### src/rtl/vga_pkg.sv
// vga_pkg: shared VGA 640x480 timing, derived totals/offsets and capture FSM encoding
package vga_pkg;
  localparam int unsigned H_ACTIVE = 640;
  localparam int unsigned H_SYNC   = 96;
  localparam int unsigned H_BP     = 48;
  localparam int unsigned H_FP     = 16;
  localparam int unsigned H_TOTAL  = H_SYNC + H_BP + H_ACTIVE + H_FP;
  localparam int unsigned H_START  = H_SYNC + H_BP;
  localparam int unsigned V_ACTIVE = 480;
  localparam int unsigned V_SYNC   = 2;
  localparam int unsigned V_BP     = 33;
  localparam int unsigned V_FP     = 10;
  localparam int unsigned V_TOTAL  = V_SYNC + V_BP + V_ACTIVE + V_FP;
  localparam int unsigned V_START  = V_SYNC + V_BP;
  localparam int CNT_W = 12;
  typedef logic [CNT_W-1:0] cnt_t;
  typedef struct packed {
    int unsigned h_active;
    int unsigned h_sync;
    int unsigned h_bp;
    int unsigned h_fp;
    int unsigned v_active;
    int unsigned v_sync;
    int unsigned v_bp;
    int unsigned v_fp;
  } vga_timing_t;
  localparam vga_timing_t VGA_640X480 = '{
    h_active: H_ACTIVE, h_sync: H_SYNC, h_bp: H_BP, h_fp: H_FP,
    v_active: V_ACTIVE, v_sync: V_SYNC, v_bp: V_BP, v_fp: V_FP
  };
  typedef enum logic [1:0] {
    ST_IDLE   = 2'd0,
    ST_TRAIN  = 2'd1,
    ST_LOCKED = 2'd2
  } state_t;
  function automatic int unsigned h_total(input vga_timing_t t);
    return t.h_sync + t.h_bp + t.h_active + t.h_fp;
  endfunction
  function automatic int unsigned v_total(input vga_timing_t t);
    return t.v_sync + t.v_bp + t.v_active + t.v_fp;
  endfunction
  function automatic int unsigned h_start(input vga_timing_t t);
    return t.h_sync + t.h_bp;
  endfunction
  function automatic int unsigned v_start(input vga_timing_t t);
    return t.v_sync + t.v_bp;
  endfunction
endpackage

### src/rtl/vga_sync_edge.sv
// vga_sync_edge: remembers an active-low sync level across strobes and flags its falling edge
module vga_sync_edge (
  input  logic clk,
  input  logic rst,
  input  logic smp,
  input  logic s_in,
  output logic fall
);
  logic prev_q, prev_d;
  always_comb begin
    prev_d = smp ? s_in : prev_q;
  end
  always_ff @(posedge clk) begin
    if (rst) prev_q <= 1'b1;
    else prev_q <= prev_d;
  end
  assign fall = smp && prev_q && !s_in;
endmodule

### src/rtl/vga_capture.sv
// vga_capture: locks onto VGA HS/VS timing and emits registered active pixels with row/col
module vga_capture
  import vga_pkg::*;
#(
  parameter vga_timing_t T = VGA_640X480
) (
  input  logic        clk,
  input  logic        rst,
  input  logic        pix_en,
  input  logic        HS,
  input  logic        VS,
  input  logic [3:0]  R,
  input  logic [3:0]  G,
  input  logic [3:0]  B,
  output logic        pix_valid,
  output logic [11:0] pix_data,
  output logic [8:0]  row,
  output logic [9:0]  col,
  output logic        frame_start,
  output logic        frame_done,
  output logic        locked,
  output logic        sync_err
);
  localparam cnt_t H_LAST = cnt_t'(h_total(T) - 1);
  localparam cnt_t H_OVR  = cnt_t'(h_total(T));
  localparam cnt_t V_LAST = cnt_t'(v_total(T) - 1);
  localparam cnt_t V_OVR  = cnt_t'(v_total(T));
  localparam cnt_t X0 = cnt_t'(h_start(T));
  localparam cnt_t X1 = cnt_t'(h_start(T) + T.h_active - 1);
  localparam cnt_t Y0 = cnt_t'(v_start(T));
  localparam cnt_t Y1 = cnt_t'(v_start(T) + T.v_active - 1);
  state_t      state_q, state_d;
  cnt_t        hcnt_q, hcnt_d, vcnt_q, vcnt_d;
  logic        pix_valid_q, pix_valid_d;
  logic [11:0] pix_data_q, pix_data_d;
  logic [8:0]  row_q, row_d;
  logic [9:0]  col_q, col_d;
  logic        frame_start_q, frame_start_d;
  logic        frame_done_q, frame_done_d;
  logic        sync_err_q, sync_err_d;
  logic        hs_fall, vs_fall, line_err, frame_err, err, act;
  vga_sync_edge u_hs (.clk(clk), .rst(rst), .smp(pix_en),  .s_in(HS), .fall(hs_fall));
  // VS history is only updated at HS falls, so a VS fall is a line-level event
  vga_sync_edge u_vs (.clk(clk), .rst(rst), .smp(hs_fall), .s_in(VS), .fall(vs_fall));
  always_comb begin
    line_err = hs_fall ? hcnt_q != H_LAST : pix_en && hcnt_q == H_LAST;
    frame_err = hs_fall && (vs_fall ? vcnt_q != V_LAST : vcnt_q == V_LAST);
    err = line_err || frame_err;
    // counters park at their overrun value so an overrun is reported once, never wrapped
    hcnt_d = !pix_en ? hcnt_q : hs_fall ? '0 : hcnt_q == H_OVR ? hcnt_q : hcnt_q + 1'b1;
    vcnt_d = !hs_fall ? vcnt_q : vs_fall ? '0 : vcnt_q == V_OVR ? vcnt_q : vcnt_q + 1'b1;
    state_d = state_q == ST_IDLE ? (vs_fall ? ST_TRAIN : ST_IDLE) :
              err ? ST_IDLE : vs_fall ? ST_LOCKED : state_q;
    act = pix_en && state_q == ST_LOCKED && hcnt_d >= X0 && hcnt_d <= X1 &&
          vcnt_d >= Y0 && vcnt_d <= Y1;
    pix_valid_d = act;
    pix_data_d = act ? {R, G, B} : pix_data_q;
    col_d = act ? 10'(hcnt_d - X0) : col_q;
    row_d = act ? 9'(vcnt_d - Y0) : row_q;
    frame_start_d = act && hcnt_d == X0 && vcnt_d == Y0;
    frame_done_d = act && hcnt_d == X1 && vcnt_d == Y1;
    sync_err_d = err && state_q != ST_IDLE;
  end
  always_ff @(posedge clk) begin
    if (rst) begin
      state_q       <= ST_IDLE;
      hcnt_q        <= '0;
      vcnt_q        <= '0;
      pix_valid_q   <= 1'b0;
      pix_data_q    <= '0;
      row_q         <= '0;
      col_q         <= '0;
      frame_start_q <= 1'b0;
      frame_done_q  <= 1'b0;
      sync_err_q    <= 1'b0;
    end else begin
      state_q       <= state_d;
      hcnt_q        <= hcnt_d;
      vcnt_q        <= vcnt_d;
      pix_valid_q   <= pix_valid_d;
      pix_data_q    <= pix_data_d;
      row_q         <= row_d;
      col_q         <= col_d;
      frame_start_q <= frame_start_d;
      frame_done_q  <= frame_done_d;
      sync_err_q    <= sync_err_d;
    end
  end
  assign pix_valid   = pix_valid_q;
  assign pix_data    = pix_data_q;
  assign row         = row_q;
  assign col         = col_q;
  assign frame_start = frame_start_q;
  assign frame_done  = frame_done_q;
  assign sync_err    = sync_err_q;
  assign locked      = state_q == ST_LOCKED;
endmodule

### config.mk
export PLATFORM = ihp-sg13g2
export DESIGN_NAME = vga_capture
export DESIGN_NICKNAME = d
export VERILOG_FILES = /design/src/rtl/vga_pkg.sv /design/src/rtl/vga_sync_edge.sv /design/src/rtl/vga_capture.sv
export SDC_FILE = /design/constraint.sdc
export NUM_CORES = 1
export LEC_CHECK = 0
export BUFFER_PORTS_ARGS = -buffer_cell sg13g2_buf_1
export CAP_MARGIN = 20
export CORE_MARGIN = 17
export CORE_UTILIZATION = 50
export CTS_CLUSTER_SIZE = 6
export DETAILED_ROUTE_END_ITERATION = 6
export PLACE_DENSITY = 0.72
export RECOVER_POWER = 100
export SLEW_MARGIN = 20
export SYNTH_ARGS = -nofsm -noshare
export SYNTH_HDL_FRONTEND = slang
export SYNTH_SLANG_ARGS = --single-unit
### constraint.sdc
create_clock -name clk -period 2.79 [get_ports clk]
set_input_delay 0.558 -clock clk [delete_from_list [all_inputs] [get_ports clk]]
set_output_delay 0.558 -clock clk [all_outputs]
set_load 0.05 [all_outputs]
After elaboration in Yosys (flattened, before gate mapping)
Index checks and enable logic that the tools add are counted.
{"block": "word_totals", "register_bits": 63, "in_bits": 17, "output_inout_bits": 36, "word_cells": 65}
{"block": "classes", "n_addsub": 4, "order_cmp": 4, "n_eq_ne": 11, "n_mux": 12, "n_reduce_logical": 22}
{"operator": "$eq A12 B10 Y1 const B", "n": 6}
{"operator": "$mux W12", "n": 6}
{"operator": "$add A12 B1 Y12 const B", "n": 2}
{"operator": "$le A12 B10 Y1 const B", "n": 2}
{"operator": "$ne A12 B10 Y1 const B", "n": 2}
{"operator": "$logic_and A1 B1 Y1", "n": 16}
{"operator": "$eq A12 B6 Y1 const B", "n": 1}
{"operator": "$eq A12 B8 Y1 const B", "n": 1}
{"operator": "$ge A12 B6 Y1 const B", "n": 1}
{"operator": "$ge A12 B8 Y1 const B", "n": 1}
{"operator": "$sub A10 B8 Y10 const B", "n": 1}
{"operator": "$sub A9 B6 Y9 const B", "n": 1}
{"operator": "$mux W2", "n": 3}
{"operator": "$mux W1", "n": 3}
{"operator": "$reduce_bool A3 Y1", "n": 1}
{"operator": "$eq A2 B2 Y1 const B", "n": 1}
{"operator": "$logic_not A1 Y1", "n": 2}
{"operator": "$logic_not A2 Y1", "n": 1}
{"operator": "$reduce_bool A2 Y1", "n": 1}
{"operator": "$logic_or A1 B1 Y1", "n": 1}

Depth between registers and ports, before layout
Gate-level depths: netlist (run 1).
{"block": "logic_depth", "depth_word": 11, "depth_mapped": 11, "depth_no_buf": 7}

Cells and area by module
From an unflattened synthesis (run 1), not the netlist that was laid out.
{"block": "unflattened", "cells_unflattened": 432, "area_unflattened_um2": 6720.2}
{"mod": "vga_capture", "instances": 1, "cells_each": 418, "area_each_um2": 6520.7, "seq_area_each_um2": 2988.3}
{"mod": "vga_sync_edge", "instances": 2, "cells_each": 7, "area_each_um2": 99.8, "seq_area_each_um2": 49.0}

Worst setup path before layout (run 1)
OpenSTA, ideal clock, no wires.
{"block": "synth_path", "kind": "input to register", "from": "in HS", "to": "reg frame_done_q, in the netlist frame_done", "setup_time_ns": 0.135, "t_arrival_ns": 1.857, "t_required_ns": 2.655, "slack_ns": 0.798, "cell_stages": 10, "n_path_buf": 3, "path_cell_list": "nand3b_1 buf_2 nor4_2 and4_1 a221oi_1 nor3_2 buf_8 nand2_2 buf_8 nor4_2"}
{"block": "synth_via", "elab_chain_cells": 11, "word_cells_on_any_way": 20, "cone_classes": "order compare: 4; eq/ne: 2; mux: 4; reduce/logical: 10"}
{"element": "from (decl)", "line": "vga_capture.sv:10", "rtl": "input logic HS,"}
{"element": "$logic_not A1 Y1 *", "line": "vga_sync_edge.sv:17", "rtl": "assign fall = smp && prev_q && !s_in;"}
{"element": "$logic_and A1 B1 Y1 *", "line": "vga_sync_edge.sv:17"}
{"element": "$mux W12 or $logic_and A1 B1 Y1 (tied branches) (2 in series)", "line": "vga_capture.sv:50, vga_sync_edge.sv:17"}
{"element": "$ge A12 B8 Y1 or $mux W12 (tied branches)", "line": "vga_capture.sv:54, vga_capture.sv:51"}
{"element": "$logic_and A1 B1 Y1 or $mux W12 (tied branches)", "line": "vga_capture.sv:54, vga_capture.sv:51"}
{"element": "$logic_and A1 B1 Y1 or $ge A12 B6 Y1 (tied branches)", "line": "vga_capture.sv:54, vga_capture.sv:55"}
{"element": "$logic_and A1 B1 Y1", "line": "vga_capture.sv:54", "rtl": "act = pix_en && state_q == ST_LOCKED && hcnt_d >= X0 && hcnt_d <= X1 &&"}
{"element": "$logic_and A1 B1 Y1", "line": "vga_capture.sv:55", "rtl": "vcnt_d >= Y0 && vcnt_d <= Y1;"}
{"element": "$logic_and A1 B1 Y1", "line": "vga_capture.sv:61", "rtl": "frame_done_d = act && hcnt_d == X1 && vcnt_d == Y1;"}
{"element": "$logic_and A1 B1 Y1 *", "line": "vga_capture.sv:61"}
{"element": "to (signal assigned)", "line": "vga_capture.sv:85", "rtl": "frame_done_q <= frame_done_d;"}
{"element": "to (decl)", "line": "vga_capture.sv:39", "rtl": "logic frame_done_q, frame_done_d;"}
Every way passes the cells marked *; elsewhere a longest branch is shown, timed or not.
A chain may end at the register's enable or synchronous reset.

Final worst setup path (run 1)
{"block": "layout_path", "from": "in pix_en", "to": "reg col_q[1], in the netlist col[1]"}
{"block": "layout_via", "elab_chain_cells": 9, "word_cells_on_any_way": 18, "cone_classes": "add/sub: 1; order compare: 4; mux: 4; reduce/logical: 9"}
{"element": "from (decl)", "line": "vga_capture.sv:9", "rtl": "input logic pix_en,"}
{"element": "$logic_and A1 B1 Y1 (2 in series)", "line": "vga_sync_edge.sv:17"}
{"element": "$mux W12 or $logic_and A1 B1 Y1 (tied branches) (2 in series)", "line": "vga_capture.sv:50, vga_sync_edge.sv:17"}
{"element": "$ge A12 B8 Y1 or $mux W12 (tied branches)", "line": "vga_capture.sv:54, vga_capture.sv:51"}
{"element": "$logic_and A1 B1 Y1 or $mux W12 (tied branches)", "line": "vga_capture.sv:54, vga_capture.sv:51"}
{"element": "$logic_and A1 B1 Y1 or $ge A12 B6 Y1 (tied branches)", "line": "vga_capture.sv:54, vga_capture.sv:55"}
{"element": "$logic_and A1 B1 Y1", "line": "vga_capture.sv:54"}
{"element": "$logic_and A1 B1 Y1", "line": "vga_capture.sv:55"}
{"element": "to (signal assigned)", "line": "vga_capture.sv:83", "rtl": "col_q <= col_d;"}
{"element": "to (decl)", "line": "vga_capture.sv:37", "rtl": "logic [9:0] col_q, col_d;"}
Parallel ways exist; a longest one is shown, timed or not.

==> impl_results.md, run 1 <==
* Final number of setup-violating endpoints at 0
* Tap cells at 0
* Normalized max-slew margin at 85.0%
* Commonest cells in the synthesized netlist: dfrbpq_1, a21oi_1, o21ai_1, nand3_1, nor2_1
* Number of storage elements in the synthesis netlist at 63
* Setup repair after global routing missed its margin: false
* Highest net fanout along the worst path at 8
* Kind of path behind the tightest hold check: reg2reg
* Post-CTS Setup Inserts at 0
* Final Critical Period at 2.30 ns
* Smallest setup slack after layout at 0.486 ns
* Start point of the worst min-delay path: pix_data[9]$_SDFFE_PP0P_
* Cell mode on critical path: buf_1
* Vias in the first global route at 3325
* Transition time at the pin with the least slew margin at 0.375 ns
* Maximum single-stage delay on the critical path at 0.32 ns
* Share of layout cells above drive strength 1 at 3.38%
* Period utilisation layout at 82.6%
* Pwr/cell area at 251 nW/um^2
* Number of instances resized during post-cts repair at 0
* Clock group share of total power at 34.6%
* Element type at the critical path start: input pin
* Area of the core at 13300 sq um
* Per-instance average area after synthesis at 15.7 sq um
* Worst EP required at 3.00 ns
* Number of buffers inserted for hold repair after clock tree synthesis at 0
* First-pass GRT wire length at 21500 um
* WS Path Type: in2reg
* Gate power share at 3.2%
* Number of buffers added by the clock tree synthesis step at 17
* Chip height at 152 um
* DRC viols at 0
* Clock tree root buffer cell: buf_4
* Metal3 layer usage reported by global route at 11.8%
* Initial detailed-routing violation count at 310
* H-Tree Depth at 4
* Residual antenna-violating net count after detailed routing at 0
* Power share of the sequential group at 62.2%
* Max stage delay cell, worst path: nor4_1
* Count of final max-slew check failures at 0
* Metal4 Resource Use GR at 0%
* Cell class contributing the biggest share of worst-path delay: simple AND/OR/NAND/NOR gates
* Placement Rows at 30
* Max-cap check violation count at 0
* Cell with the most instances after synthesis: dfrbpq_1
* Initial core utilization at 52.0%
* GRT Max-Usage Layer: Metal2
* Average routed wire per standard cell at 23.6 um
* CP endpoint kind: flip-flop
* Fmax at 434 MHz
* Overall track demand over capacity in global routing at 8.11%
* Syn. warnings at 1
* Setup Slack @ Placement at 0.256 ns
* Proportion of synthesized chip area in sequential cells at 44.7%
* Cell area after synthesis at 6900 sq um
* Largest buffer count on any clock path at 2
* Post-CTS clock slew at the launch and capture registers of the worst setup and hold paths at 0.03 ns
* Switching power at 302 uW
* Sum of routed wire length over all layers at 13300 um
* Outcome: finished with violations
* Leakage power summed over all cells at 0.369 uW
* Largest net degree at the start of global routing at 17
* Number of top-level design ports at 53
* Fraction of post-synthesis cell area in the top cell type by area at 44.7%
* Post-Synthesis Cells at 439
* Skew final at 0.00384 ns
* Most area-hungry cell type in the Yosys netlist: dfrbpq_1
* Critical Path, Cell by Cell: buf_1, nand3b_1, nor4_1, buf_1, nand3_1, a22oi_1, nor3_2, nand2_1, buf_1, mux2_1
* Critical Path Source: pix_en
* Hold Fails Final Rpt at 0
* Clock insertion delay at the later pin of the skew report at 0.33 ns
* Width of the die at 152 um
* GPL Wtd Cong at 0.481
* Final sum of negative setup slack at 0 ns
* Global route overflow at 0
* Die Outline Area at 23000 sq um
* Fillers at 732
* Buf+Inv Stages, Crit Path at 3
* Net total in the final layout at 580
* Routed vias/inst at 6.02
* Clock tree from TritonCTS: built
* Number of cells in the finished layout apart from fillers at 562
* Data arrival time at the worst-slack endpoint at 2.52 ns
* Multi-input combinational cell area at 3240 sq um
* Seq. cell area at 3090 sq um
* Area grow syn2layout at 14.1%
* Placed insts at 544
* Vias after detailed routing at 3385
* Worst-case vdd ir drop at 3540 uV
* Beginning of the worst register-to-register path: vcnt_q[3]$_SDFF_PP0_
* Global routing Metal2 resource utilization at 21.9%
* Predominant post-synthesis flop cell: dfrbpq_1
* Count of input and output buffers at 52
* Initial antenna violation count at 0
* Clock tree sinks at 63
* Final antenna diode count at 0
* Violations in the final reports: fanout limit
* DPL Wire Length at 10400 um
* Drt pass-1 iters at 4
* Number of different library cells in the post-synthesis netlist at 35
* Number of max-fanout violations in the final report at 1
* Sw Ratio at 15.3%
* Int Pwr at 1680 uW
* Ranking of synthesized cells by area: dfrbpq_1, a21oi_1, o21ai_1
routing by layer:
metal | part of all wire (%) | wire length [um] | vias up
Metal1 | - | - | 1762
Metal2 | 55 | 7330 | 1536
Metal3 | 41 | 5400 | 85
Metal4 | 3.8 | 507 | 2
Metal5 | 0.18 | 24 | -
through the flow:
step / hold WS [ns] / cell area (sq um) / utilization [%] / total power, uW
floorplan: 0.302 / 7350 / - / 1290
global placement: 0.291 / 7510 / 56.5 / 1300
detailed placement: 0.296 / 7510 / 56.5 / 1300
CTS: 0.305 / 7900 / 59.5 / 1990
global route: 0.318 / 7870 / 59.3 / 2050
finish: 0.304 / 7870 / 59.3 / 1980
cell type report:
cell class | instances | area share, %
Multi-Input combinational cell | 320 | 41.1
Sequential cell | 63 | 39.2
Timing Repair Buffer | 90 | 8.29
Tie cell | 63 | 5.81
Clock buffer | 17 | 4.98
Inverter | 8 | 0.553
Clock inverter | 1 | 0.0691
flip-flops by register name, summed over array words and instances, names as in the netlist:
register and count:
col 10, frame_done 1, frame_start 1, hcnt_q 12, pix_data 12, pix_valid 1, row 9, state_q 2
sync_err 1, u_hs.prev_q 1, u_vs.prev_q 1, vcnt_q 12
power groups by stage:
stage                     logic (uW)  registers (uW)  clock network (uW)
after floorplan                 48.1            1240                   0
after global placement          62.1            1240                   0
after detailed placement        62.4            1240                   0
after CTS                       62.8            1230                 700
after global routing            73.5            1230                 744
final                           64.0            1230                 684
cell usage in the layout, fill, tap and decap left out:
master	n
a22oi_1	3
buf_4	1
and2_1	14
a221oi_1	4
xnor2_1	13
a21o_1	4
and3_1	4
buf_8	16
o21ai_1	36
mux2_1	14
or4_1	4
nor4_1	15
xor2_1	11
nor2_1	30
nor3_2	2
nor3_1	18
tiehi	63
nand4_1	11
inv_1	9
or2_1	4
nand2_1	25
a21oi_1	36
nand3b_1	2
nor2b_1	17
or3_1	5
dfrbpq_1	63
nand3_1	33
buf_1	90
and4_1	2
nand2b_1	13
worst min-delay path, stage by stage (launching register included):
cell	delay (ns)
dfrbpq_1	0.17
o21ai_1	0.04
a21oi_1	0.05
logic make-up (layout without fill, tap and decap cells):
family | count (synthesis) | after routing | synth area share [%]
xor+xnor | 24 | 24 | 5.05
simple gates | 199 | 199 | 27.0
buf+inv | 55 | 116 | 7.91
compound gates | 83 | 83 | 11.5
mux | 14 | 14 | 3.71
other cells | 1 | 63 | 0.105
flops | 63 | 63 | 44.7
path summary, 6_finish.rpt:
path,to,slack [ns],cells after the start
hold / removal,pix_data[9]$_SDFFE_PP0P_,0.30,2
hold reg to reg,pix_data[9]$_SDFFE_PP0P_,0.30,2
setup reg to reg,col[1]$_SDFFE_PP0P_,0.49,9
setup / recovery,col[1]$_SDFFE_PP0P_,0.49,10
Power figures use the tool's default switching activity.
==> run 2, diff against run 1 <==
--- a/config.mk
+++ b/config.mk
@@ -5,6 +5,7 @@
 export SDC_FILE = /design/constraint.sdc
 export NUM_CORES = 1
 export LEC_CHECK = 0
+export ABC_AREA = 1
 export BUFFER_PORTS_ARGS = -buffer_cell sg13g2_buf_1
 export CAP_MARGIN = 20
 export CORE_MARGIN = 17
==> constraint.sdc (replaced) <==
create_clock -name clk -period 2.4 [get_ports clk]
set_input_delay 0.48 -clock clk [delete_from_list [all_inputs] [get_ports clk]]
set_output_delay 0.48 -clock clk [all_outputs]
set_load 0.05 [all_outputs]
==> run 2 against run 1 <==
Compared with the run above:
- critical path depth grew 5
- utilization grew 1.4 points
- critical path type unchanged
- the flow still finishes with violations (fanout limit)
- global-route usage shrank 0.36 points
- clock power grew 16%
- largest cell class is now sequential cells
- highest routed layer unchanged
==> impl_results.md, run 2 <==
* Final number of setup-violating endpoints at 0
* Design Power at 2290 uW
* Fraction of synthesized cell area in xor and xnor cells at 2.36%
* Predominant post-synthesis flop cell: dfrbpq_1
* Seq. cell area at 3090 sq um
* Smallest setup slack after layout at 0.246 ns
* Post-CTS clock slew at the launch and capture registers of the worst setup and hold paths at 0.03 ns
* WS Path Type: in2reg
* Outcome: finished with violations
* Max-cap check violation count at 0
* Initial core utilization at 51.5%
* Number of cells in the finished layout apart from fillers at 645
* Width of the die at 150 um
* Ranking of synthesized cells by area: dfrbpq_1, nand2_1, nor2_1
* Vias in the first global route at 3434
* Worst-case vdd ir drop at 4500 uV
* Number of storage elements in the synthesis netlist at 63
* Global route overflow at 0
* Post-CTS Setup Inserts at 0
* Fillers at 746
* Period utilisation layout at 89.7%
* Count of final max-slew check failures at 0
* Die Outline Area at 22600 sq um
* Largest buffer count on any clock path at 2
* Clock insertion delay at the later pin of the skew report at 0.33 ns
* Net total in the final layout at 663
* DRC viols at 0
* Violations in the final reports: fanout limit
* Most used cells in the layout excluding fill and tap cells: buf_1, nand2_1, nor2_1
* Fmax at 464 MHz
* Most area-hungry cell type in the Yosys netlist: dfrbpq_1
* Skew final at 0.00540 ns
* Pwr/cell area at 288 nW/um^2
* Number of different library cells in the post-synthesis netlist at 28
* Data arrival time at the worst-slack endpoint at 2.36 ns
* Normalized max-slew margin at 89.6%
* Commonest cells in the synthesized netlist: nand2_1, nor2_1, dfrbpq_1, nand3_1, inv_1
* Setup Slack @ Placement at -0.0947 ns
* Cell with the most instances after synthesis: nand2_1
* Number of max-fanout violations in the final report at 1
* Area grow syn2layout at 17.7%
* Final antenna diode count at 0
* Drt pass-1 iters at 5
* Per-instance average area after synthesis at 13.9 sq um
* Share of synthesized area spent on multiplexers at 0%
* Number of buffers added by the clock tree synthesis step at 17
* Tap cells at 0
* Chip height at 150 um
* Worst EP required at 2.61 ns
* Vias after detailed routing at 3445
* Sum of routed wire length over all layers at 12000 um
* Fraction of post-synthesis cell area in the top cell type by area at 45.6%
* Transition time at the pin with the least slew margin at 0.261 ns
* Kind of path behind the tightest hold check: reg2reg
* Placement Rows at 30
* Element type at the critical path start: input pin
* Largest net degree at the start of global routing at 17
* Final Critical Period at 2.15 ns
* Share of layout cells above drive strength 1 at 5.12%
* GPL Wtd Cong at 0.473
* H-Tree Depth at 4
* Placed insts at 627
* Highest net fanout along the worst path at 8
* Clock tree from TritonCTS: built
* Number of instances resized during post-cts repair at 0
* Initial detailed-routing violation count at 167
* Dominant combinational cell family by area after synthesis: simple AND/OR/NAND/NOR gates
* Setup repair after global routing missed its margin: false
* Leakage power summed over all cells at 0.351 uW
* Most common library cell in the layout ignoring fill and taps: buf_1
* Area of the core at 13100 sq um
* Syn. warnings at 1
* Routed vias/inst at 5.34
* Clock tree sinks at 63
* Clock tree root buffer cell: buf_4
* Post-Synthesis Cells at 488
* First-pass GRT wire length at 20100 um
* Average routed wire per standard cell at 18.5 um
* Hold Fails Final Rpt at 0
* Overall track demand over capacity in global routing at 7.75%
* DPL Wire Length at 9820 um
* Compound-Gate Fraction of Synth Area at 6.82%
* CP endpoint kind: flip-flop
* Count of input and output buffers at 52
* Simple-gate share of the synthesized area at 34.9%
* Residual antenna-violating net count after detailed routing at 0
* Initial antenna violation count at 0
* Number of top-level design ports at 53
* Cell area after synthesis at 6760 sq um
* Number of buffers inserted for hold repair after clock tree synthesis at 0
* Worst-case hold slack at 0.286 ns
* Final sum of negative setup slack at 0 ns
* Proportion of synthesized chip area in sequential cells at 45.6%
* Multi-input combinational cell area at 2950 sq um
-- run 2: cell types whose count changed after synthesis, sizes merged, moves of 14 or more --
cell,delta
mux2,-14
inv,+46
nand2,+60
buf,-21
o21ai,-28
nor2,+52
nand3,+26
-- run 2: worst max-delay path, cell delays in order --
cell and delay [ns]:
buf_1 0.10, nand3_1 0.17, nor2_2 0.14, nand4_1 0.20, nand2_1 0.07, nand3_1 0.21, inv_1 0.09, nor3_1 0.08
nor3_1 0.18, nand2_1 0.10, nor2b_2 0.08, buf_2 0.14, buf_1 0.15, a21oi_1 0.09, nor2_1 0.07
-- run 2: area by class of cell --
type	instances	area share, %
flip-flops and latches	63	38.8
multi-input cells	344	37.0
repair buffers	103	9.71
tie cells	63	5.74
clock buffers	17	4.92
inverters	54	3.74
clock inverters	1	0.0684
-- run 2: final timing paths --
kind,depth (start not counted),slack [ns],to,start
worst min-delay path,2,0.29,pix_data[9]$_SDFFE_PP0P_,pix_data[9]$_SDFFE_PP0P_
worst min register to register,2,0.29,pix_data[9]$_SDFFE_PP0P_,pix_data[9]$_SDFFE_PP0P_
worst max register to register,14,0.28,row[3]$_SDFFE_PP0P_,hcnt_q[1]$_SDFF_PP0_
worst max-delay path,15,0.25,row[3]$_SDFFE_PP0P_,pix_en
-- run 2: cell families (layout without fill, tap and decap cells) --
logic type	count (synthesis)	in the layout
compound gates	50	50
xor+xnor	11	11
buf+inv	80	175
flops	63	63
other cells	1	63
simple gates	283	283
-- run 2: power breakdown --
group / internal [uW] / switching [uW]
Clock: 502 / 293
Combinational: 21.7 / 49.2
Sequential: 1430 / 3.20
-- run 2: routing by layer --
layer	global-route usage (%)	vias up	wire (um)
Metal1	-	1876	-
Metal2	20.1	1471	6310
Metal3	11.8	94	5130
Metal4	0.102	4	507
Metal5	0	-	8
-- run 2: stage by stage --
step	utilization (%)	cell area (sq um)
6_report	60.7	7960
5_1_grt	60.7	7960
4_1_cts	61.1	8010
3_5_place_dp	58.0	7610
3_3_place_gp	58.0	7610
2_1_floorplan	-	7210
==> run 3, diff against run 2 <==
--- a/config.mk
+++ b/config.mk
@@ -7,7 +7,7 @@
 export LEC_CHECK = 0
 export ABC_AREA = 1
 export BUFFER_PORTS_ARGS = -buffer_cell sg13g2_buf_1
-export CAP_MARGIN = 20
+export CAP_MARGIN = 10
 export CORE_MARGIN = 17
 export CORE_UTILIZATION = 50
 export CTS_CLUSTER_SIZE = 6
==> constraint.sdc (replaced) <==
create_clock -name clk -period 2.7 [get_ports clk]
set_input_delay 0.54 -clock clk [delete_from_list [all_inputs] [get_ports clk]]
set_output_delay 0.54 -clock clk [all_outputs]
set_load 0.05 [all_outputs]
==> run 3 against run 2 <==
Compared with the run above:
- the flow still finishes with violations (fanout limit)
- hold slack lost 0.00075 ns
- power fell by 11%
- utilization unchanged
- wire length up 2.7%
- sequential power down 11%
- die area unchanged
- combinational power decreased by 9.4%
==> impl_results.md, run 3 (synthesized netlist as in run 2, its figures left out) <==
* Outcome: finished with violations
* Violations in the final reports: fanout limit
* Most common library cell in the layout ignoring fill and taps: buf_1
* Number of buffers added by the clock tree synthesis step at 17
* Average routed wire per standard cell at 19.2 um
* Sum of routed wire segments on Metal2 at 6600 um
* Number of top-level design ports at 53
* Number of buffers inserted for hold repair after clock tree synthesis at 0
* Highest metal used: Metal5
* Post-CTS clock slew at the launch and capture registers of the worst setup and hold paths at 0.03 ns
* Kind of path behind the tightest hold check: reg2reg
* Global route overflow at 0
* Width of the die at 150 um
* Metal3 wire len at 5100 um
* Worst EP required at 2.90 ns
* Routed wl Metal4 at 534 um
* Area of the core at 13100 sq um
* H-Tree Depth at 4
* Pwr/cell area at 256 nW/um^2
* Area grow syn2layout at 17.7%
* Final number of setup-violating endpoints at 0
* DPL Wire Length at 9960 um
* Clock tree root buffer cell: buf_4
* Post-Place Cell Area at 7570 sq um
* Drt pass-1 iters at 4
* Setup repair after global routing missed its margin: false
* Highest net fanout along the worst path at 8
* Seq. cell area at 3090 sq um
* Initial antenna violation count at 0
* Overall track demand over capacity in global routing at 7.93%
* Placed insts at 618
* Vias after detailed routing at 3429
* Max-cap check violation count at 0
* Worst-case vdd ir drop at 3210 uV
* Count of input and output buffers at 52
* Cell area after layout at 7960 sq um
* Clock insertion delay at the later pin of the skew report at 0.33 ns
* Number of max-fanout violations in the final report at 1
* Final Critical Period at 2.41 ns
* First-pass GRT wire length at 20600 um
* Net total in the final layout at 657
* Placement Rows at 30
* Sum of routed wire length over all layers at 12300 um
* Hold Fails Final Rpt at 0
* Instance count along the most critical hold path at 2
* Residual antenna-violating net count after detailed routing at 0
* Routed vias/inst at 5.37
* Clock tree from TritonCTS: built
* GPL Wtd Cong at 0.459
* FF-to-FF path depth at 16
* Multi-input combinational cell area at 2960 sq um
* Fillers at 763
* Largest net degree at the start of global routing at 17
* Die Outline Area at 22600 sq um
* Fmax at 415 MHz
* Final antenna diode count at 0
* Most used cells in the layout excluding fill and tap cells: buf_1, nand2_1, nor2_1
* Share of layout cells above drive strength 1 at 5.63%
* Vias in the first global route at 3469
* DRC viols at 0
* Chip height at 150 um
* Tap cells at 0
* Transition time at the pin with the least slew margin at 0.381 ns
* Initial detailed-routing violation count at 175
* Leakage power summed over all cells at 0.344 uW
* Number of instances resized during post-cts repair at 0
* Normalized max-slew margin at 84.8%
* Period utilisation layout at 89.3%
* Clock tree sinks at 63
* Post-CTS Setup Inserts at 0
* Element type at the critical path start: input pin
* WS Path Type: in2reg
* Number of cells in the finished layout apart from fillers at 639
* Final sum of negative setup slack at 0 ns
* Skew final at 0.00286 ns
* Largest buffer count on any clock path at 2
* Count of final max-slew check failures at 0
* Data arrival time at the worst-slack endpoint at 2.62 ns
* CP endpoint kind: flip-flop
* Initial core utilization at 51.5%
run 3: report_power, final:
| part | internal [uW] | total, uW | switching [uW] |
|---|---|---|---|
| Clock | 446 | 703 | 256 |
| Combinational | 19.2 | 64.3 | 45.1 |
| Sequential | 1270 | 1270 | 3.06 |
run 3: worst paths after layout:
check             slack, ns                   endpoint                 startpoint
setup reg to reg       0.38   pix_data[7]$_SDFFE_PP0P_       hcnt_q[1]$_SDFF_PP0_
hold reg to reg        0.29  pix_data[11]$_SDFFE_PP0P_  pix_data[11]$_SDFFE_PP0P_
setup / recovery       0.29        col[3]$_SDFFE_PP0P_                     pix_en
hold / removal         0.29  pix_data[11]$_SDFFE_PP0P_  pix_data[11]$_SDFFE_PP0P_
run 3: layer usage:
metal / vias to the layer above / global-route usage (%)
Metal5: - / 0
Metal4: 5 / 0
Metal3: 75 / 11.8
Metal2: 1486 / 20.9
Metal1: 1863 / -
run 3: per-stage QoR:
step / setup WS [ns] / total power [uW] / hold slack (ns) / util [%]
after global placement: 0.173 / 1340 / 0.275 / 57.7
after global routing: 0.0332 / 2110 / 0.306 / 60.7
after floorplan: 0.686 / 1330 / 0.304 / -
final: 0.289 / 2040 / 0.286 / 60.7
after detailed placement: -0.0707 / 1350 / 0.279 / 57.7
after CTS: 0.264 / 2060 / 0.289 / 60.8
run 3: final cells by class:
| class | instances | area share (%) |
|---|---|---|
| Sequential cell | 63 | 38.8 |
| Multi-Input combinational cell | 344 | 37.2 |
| Timing Repair Buffer | 97 | 9.60 |
| Tie cell | 63 | 5.74 |
| Clock buffer | 17 | 4.92 |
| Inverter | 54 | 3.72 |
| Clock inverter | 1 | 0.0684 |
run 3: critical path, cell delays in order:
cell	delay (ns)
buf_1	0.09
nand2_1	0.08
nor2_2	0.10
nand4_1	0.28
nor2_2	0.13
nand3_1	0.15
nand2_1	0.06
nand3_1	0.18
nand3_1	0.08
nor2_1	0.05
nor2_1	0.06
nand2_1	0.20
buf_8	0.13
buf_1	0.15
buf_2	0.15
nand3_1	0.06
nand2_1	0.06
nor2_1	0.06
